[src/rtl/conv_window_feeder.sv]
// Streaming KX x KY sliding-window generator feeding the layer-1 channel_accumulator.
// Accepts one CI-channel pixel per cycle in raster order and emits one packed window
// per valid stride-1, no-padding convolution position.
module conv_window_feeder #(
  parameter int I_F_BW = 8,
  parameter int CI     = 1,
  parameter int KX     = 5,
  parameter int KY     = 5,
  parameter int IW     = 28,
  parameter int IH     = 28
) (
  input  logic                         clk,
  input  logic                         reset_n,
  input  logic                         start,
  input  logic                         in_valid,
  input  logic [CI*I_F_BW-1:0]         in_pixel,
  output logic                         in_ready,
  output logic                         data_valid,
  output logic [CI*KX*KY*I_F_BW-1:0]   feature_map,
  output logic                         busy,
  output logic                         frame_done
);

  localparam int FMW = CI*KX*KY*I_F_BW;
  localparam int CW  = (IW > 1) ? $clog2(IW) : 1;
  localparam int RW  = (IH > 1) ? $clog2(IH) : 1;
  localparam logic [CW-1:0] COL_LAST = CW'(IW-1);
  localparam logic [CW-1:0] COL_MIN  = CW'(KX-1);
  localparam logic [RW-1:0] ROW_LAST = RW'(IH-1);
  localparam logic [RW-1:0] ROW_MIN  = RW'(KY-1);

  typedef enum logic [1:0] {S_IDLE, S_STREAM, S_DONE} state_t;

  state_t            state_q, state_d;
  logic [CW-1:0]     col_q, col_d;
  logic [RW-1:0]     row_q, row_d;
  logic              in_ready_q, in_ready_d;
  logic              busy_q, busy_d;
  logic              frame_done_q, frame_done_d;
  logic              data_valid_q, data_valid_d;
  logic [FMW-1:0]    feature_map_q, feature_map_d;

  logic [I_F_BW-1:0] lb_q   [CI][KY-1][IW];
  logic [I_F_BW-1:0] win_q  [CI][KY][KX];
  logic [I_F_BW-1:0] win_d  [CI][KY][KX];
  logic [I_F_BW-1:0] newcol [CI][KY];

  logic accept;
  logic win_ok;

  // in_ready_q mirrors state_q == S_STREAM, so this is the handshake
  assign accept = in_valid && in_ready_q;

  // FSM next state and raster counters
  always_comb begin
    state_d = state_q;
    row_d   = row_q;
    col_d   = col_q;
    case (state_q)
      S_IDLE: begin
        if (start) begin
          state_d = S_STREAM;
          row_d   = '0;
          col_d   = '0;
        end
      end
      S_STREAM: begin
        if (accept) begin
          if (col_q == COL_LAST) begin
            col_d = '0;
            if (row_q == ROW_LAST) state_d = S_DONE;
            else                   row_d   = row_q + 1'b1;
          end else begin
            col_d = col_q + 1'b1;
          end
        end
      end
      S_DONE:  state_d = S_IDLE;
      default: state_d = S_IDLE;
    endcase
    in_ready_d   = (state_d == S_STREAM);
    busy_d       = (state_d != S_IDLE);
    // Registered off the DONE state so the pulse lands the cycle after the last window
    frame_done_d = (state_q == S_DONE);
  end

  // New window column from the line buffer plus incoming pixel, then shift window left
  always_comb begin
    for (int unsigned ch = 0; ch < CI; ch++) begin
      for (int unsigned ky = 0; ky < KY-1; ky++) newcol[ch][ky] = lb_q[ch][ky][col_q];
      newcol[ch][KY-1] = in_pixel[ch*I_F_BW +: I_F_BW];
    end
    win_d = win_q;
    if (accept) begin
      for (int unsigned ch = 0; ch < CI; ch++) begin
        for (int unsigned ky = 0; ky < KY; ky++) begin
          for (int unsigned kx = 0; kx < KX-1; kx++) win_d[ch][ky][kx] = win_q[ch][ky][kx+1];
          win_d[ch][ky][KX-1] = newcol[ch][ky];
        end
      end
    end
  end

  // Window emission: valid only once a full KY x KX neighbourhood lies inside the current rows
  always_comb begin
    win_ok        = accept && (row_q >= ROW_MIN) && (col_q >= COL_MIN);
    data_valid_d  = win_ok;
    feature_map_d = feature_map_q;
    if (win_ok) begin
      for (int unsigned ch = 0; ch < CI; ch++)
        for (int unsigned ky = 0; ky < KY; ky++)
          for (int unsigned kx = 0; kx < KX; kx++)
            feature_map_d[((ch*KY + ky)*KX + kx)*I_F_BW +: I_F_BW] = win_d[ch][ky][kx];
    end
  end

  // Control and output registers
  always_ff @(posedge clk) begin
    if (!reset_n) begin
      state_q       <= S_IDLE;
      row_q         <= '0;
      col_q         <= '0;
      in_ready_q    <= 1'b0;
      busy_q        <= 1'b0;
      frame_done_q  <= 1'b0;
      data_valid_q  <= 1'b0;
      feature_map_q <= '0;
    end else begin
      state_q       <= state_d;
      row_q         <= row_d;
      col_q         <= col_d;
      in_ready_q    <= in_ready_d;
      busy_q        <= busy_d;
      frame_done_q  <= frame_done_d;
      data_valid_q  <= data_valid_d;
      feature_map_q <= feature_map_d;
    end
  end

  // Line buffer and window storage; unreset, stale rows are always rewritten before use
  always_ff @(posedge clk) begin
    win_q <= win_d;
    if (accept) begin
      for (int unsigned ch = 0; ch < CI; ch++)
        for (int unsigned r = 0; r < KY-1; r++)
          lb_q[ch][r][col_q] <= newcol[ch][r+1];
    end
  end

  assign in_ready    = in_ready_q;
  assign busy        = busy_q;
  assign frame_done  = frame_done_q;
  assign data_valid  = data_valid_q;
  assign feature_map = feature_map_q;

endmodule

[config.mk]
export PLATFORM = asap7
export DESIGN_NAME = conv_window_feeder
export DESIGN_NICKNAME = d
export VERILOG_FILES = /design/src/rtl/conv_window_feeder.sv
export SDC_FILE = /design/constraint.sdc
export NUM_CORES = 2
export LEC_CHECK = 0
export ABC_AREA = 1
export BUFFER_PORTS_ARGS = -buffer_cell BUFx2_ASAP7_75t_R
export CAP_MARGIN = 20
export CORE_UTILIZATION = 24
export CORNER = BC
export CTS_CLUSTER_DIAMETER = 8
export DETAILED_ROUTE_END_ITERATION = 16
export GPL_ROUTABILITY_DRIVEN = 0
export GPL_TIMING_DRIVEN = 0
export PLACE_DENSITY = 0.41
export SYNTH_ARGS = -nofsm -noshare
export SYNTH_HDL_FRONTEND = slang
export SYNTH_SLANG_ARGS = --single-unit
[constraint.sdc]
# times in ps, capacitances in fF
create_clock -name clk -period 700 [get_ports clk]
set_input_delay 70 -clock clk [delete_from_list [all_inputs] [get_ports clk]]
set_output_delay 70 -clock clk [all_outputs]
set_load 3 [all_outputs]
==> impl_metrics.py <==
metrics = {
    "hold_path": {
        "hold-path-cell-count": 3,
        "min_path_type": "in2reg",
        "worstHoldEndpoint": "win_q[5]",
        "hp-start": "in_pixel[5]",
    },
    "worst_setup_path": {
        "crit_family": "buffers and inverters",
        "r2r-end": "lb_q[0][698]",
        "crit_path_frequent_cell": "BUFx3",
        "crit_buf_inv": 5,
        "critPathMaxFanout": 10,
        "critPathCaptureType": "flip-flop",
        "start_kind": "flip-flop",
        "timing.rr.start": "col_q[1]",
        "critPathArrivalTime_ps": 425,
        "cp_slowest_stage_delay_ps": 51,
        "crit_type": "reg2reg",
        "ff2ff_path_depth": 10,
        "r2r_slack_ps": 355,
        "path_cells": "BUFx6f -> NAND2x2 -> INVx4 -> BUFx3 -> AND2x4 -> AND2x2 -> BUFx3 -> BUFx2 -> NOR2x1 -> AO21x2",
        "required_ps": 780,
        "slowest_stage": "DFFHQNx1",
    },
    "layout": {
        "nets": 6989,
        "layout_common_cells": "NOR2x1 (1,469), DFFHQNx1 (1,311), AO21x1 (871)",
        "final_common_cell": "NOR2x1",
        "regArea_um2": 382,
        "fillers": 15500,
        "drive_above_1_share_pct": 24.1,
        "n_antenna_cell": 0,
        "design_area_um2": 963,
        "area_growth_pct": 13.1,
        "multi_input_area_um2": 387,
    },
    "floorplanning": {
        "die_x_um": 61.6,
        "num_rows": 220,
        "dieHeight_um": 61.6,
        "core_area_mm2": 0.00353,
        "die-area_mm2": 0.00379,
        "start_util_pct": 24.1,
        "io_pins": 216,
    },
    "synthesis": {
        "yosys-top-cells-area": "DFFHQNx1 (45%), NOR2x1 (15%), AO21x1 (8.9%), OA21x2 (4.4%), INVx1 (4.1%)",
        "yosysTopAreaCellShare_pct": 44.9,
        "syn_inst": 6627,
        "yosysTopAreaCell": "DFFHQNx1",
        "avgSynthCellArea_um2": 0.129,
        "synth_fp_nets": 6639,
        "syn_area_um2": 852,
        "ys_ff_latch": 1311,
        "yosysWarnings": 1,
        "yosysUniqueCellTypes": 38,
        "ys_seq_area_share_pct": 44.9,
    },
    "detailed_routing": {
        "m4_wirelength_mm": 1.68,
        "wl_m2_mm": 12.9,
        "num_vias": 58700,
        "wl_mm": 28.4,
        "remaining_drc_errors": 0,
        "dr.pass1.iters": 4,
        "ant_nets": 0,
        "wl_m3_mm": 13.4,
        "vias_per_cell": 7.57,
        "drtIter0Drc": 892,
        "wl_per_cell_um": 3.66,
    },
    "clock_tree": {
        "clockBufferDepth": 3,
        "cts.sinks": 1311,
        "cts_setup_buffers": 0,
        "insertion_delay_ps": 96,
        "cts_resized": 0,
        "cts.clk_slew.worst_paths_ps": 14,
        "cts_buffers": 120,
        "cts-root-buf": "BUFx16f",
        "cts_tree": "built",
        "htreeDepth": 3,
    },
    "placement": {
        "dpl-instance-area_um2": 887,
        "numPortBuffers": 214,
        "hpwlAfterDp_mm": 21.3,
    },
    "global_route": {
        "grt_pass1_vias": 50400,
        "grt.overflow.total": 0,
        "grtUsageTotal_pct": 8.64,
        "grt_max_degree": 22,
        "grt_pass1_wl_mm": 38.2,
    },
    "timing": {
        "post-route-min-period_ps": 345,
        "layout_worst_path_cycle_share_pct": 49.3,
        "fin_hold_ws_ps": 20.7,
        "fmax_mhz": 2900,
        "setup_violations": 0,
        "maxSlewViolCount": 0,
        "relSlewSlack_pct": 69.7,
        "setup_tns_ps": 0,
        "clock_skew_ps": 17.9,
        "worst_pin_slew_ps": 96.8,
        "rsz0062_at_grt": "false",
        "hold_viol": 0,
    },
    "flow_run": {
        "cap_violations": 0,
    },
    "outcome": {
        "status": "finished clean",
    },
    "pwr": {
        "power_density_mw_per_mm2": 9460,
        "vdd.ir_drop.worst_v": 0.00449,
        "cellLeakagePower_uw": 0.642,
    },
}
## cells in the mapped netlist
cell and n:
NOR2x1 1469, DFFHQNx1 1311, AO21x1 871, INVx1 799, BUFx2 380, OA21x2 370
AOI21x1 268, AO21x2 239, AOI22x1 185, OAI21x1 148, NAND2x1 109, AND3x1 101
BUFx3 80, NAND3x1 66, BUFx6f 59, AND2x2 45, NOR3x1 24, OR2x2 18
BUFx4f 16, OAI22x1 12, OA22x2 11, INVx2 7, BUFx5 6, AOI221x1 4
OR3x1 4, NOR2x2 3, OA211x2 3, OR4x1 3, AND4x1 2, BUFx4 2
INVx3 2, INVx4 2, NAND2x2 2, OR5x1 2, AND2x4 1, AOI211x1 1
BUFx12f 1, XOR2x2 1
## area by class of cell
| type | count | area share (%) |
|---|---|---|
| buffer | 544 | 4.81 |
| clock buffer | 159 | 6.65 |
| sequential | 1311 | 39.7 |
| tap | 662 | 2.00 |
| clock inverter | 69 | 1.18 |
| inverter | 810 | 3.70 |
| multi-input combinational | 3962 | 40.2 |
| timing repair buffer | 228 | 1.73 |
## worst max path at each step
stage	from	end	slack, ps	cells after the start
finish	col_q[1]	lb_q[0][698]	355	10
global route	col_q[1]	feature_map[38]	349	11
CTS	col_q[2]	lb_q[0][380]	366	10
detailed placement	col_q[1]	lb_q[0][698]	369	10
global placement	col_q[1]	lb_q[0][472]	367	10
floorplan	col_q[4]	lb_q[0][879]	455	12
## flip-flops by register name (all words and copies together), names as in the netlist
| register | cells |
|---|---|
| data_valid | 1 |
| col_q | 5 |
| frame_done | 1 |
| row_q | 5 |
| busy | 1 |
| lb_q | 896 |
| state_q | 2 |
| feature_map | 200 |
| win_q | 200 |
## power breakdown
group          switching, µW  leakage, µW  internal (µW)  total (µW)
Combinational            867        0.384            550        1420
Clock                   1410       0.0730           2860        4270
Sequential               169        0.185           3250        3420
Total                   2440        0.642           6670        9110
## metal layers
metal	up-vias	share of wire [%]	global-route usage, %
M7	-	0	0
M6	0	0	0
M5	0	1.5	1.02
M4	285	5.9	1.85
M3	2603	47	17.4
M2	33900	45	21.7
M1	21900	-	-
## kinds of logic after synthesis
kind of cell           after synthesis  synth area share (%)
AO/OA/AOI/OAI                     2112                  25.7
AND/OR/NAND/NOR                   1849                  19.8
buffers and inverters             1354                  9.63
flip-flops                        1311                  44.9
XOR/XNOR                             1                0.0188
## per-stage QoR
stage / worst slack (ps) / power (µW) / cells / utilization, %
after floorplan: 455 / 4630 / 6627 / -
after global placement: 367 / 4920 / 7503 / 25.1
after detailed placement: 369 / 4930 / 7503 / 25.1
after CTS: 366 / 9150 / 7745 / 27.2
after global routing: 349 / 9320 / 7745 / 27.2
final: 355 / 9110 / 7745 / 27.2
## repair_timing
| action | in CTS | in global routing |
|---|---|---|
| hold buffers | 14 | 0 |
| hold endpoints to repair | 9 | 0 |
| setup endpoints to repair | 0 | 0 |
## tightest hold or removal path, delay by kind of cell
family	cells	cell delay [ps]
compound gates	1	19
buf+inv	2	28
Power figures use the tool's default switching activity.
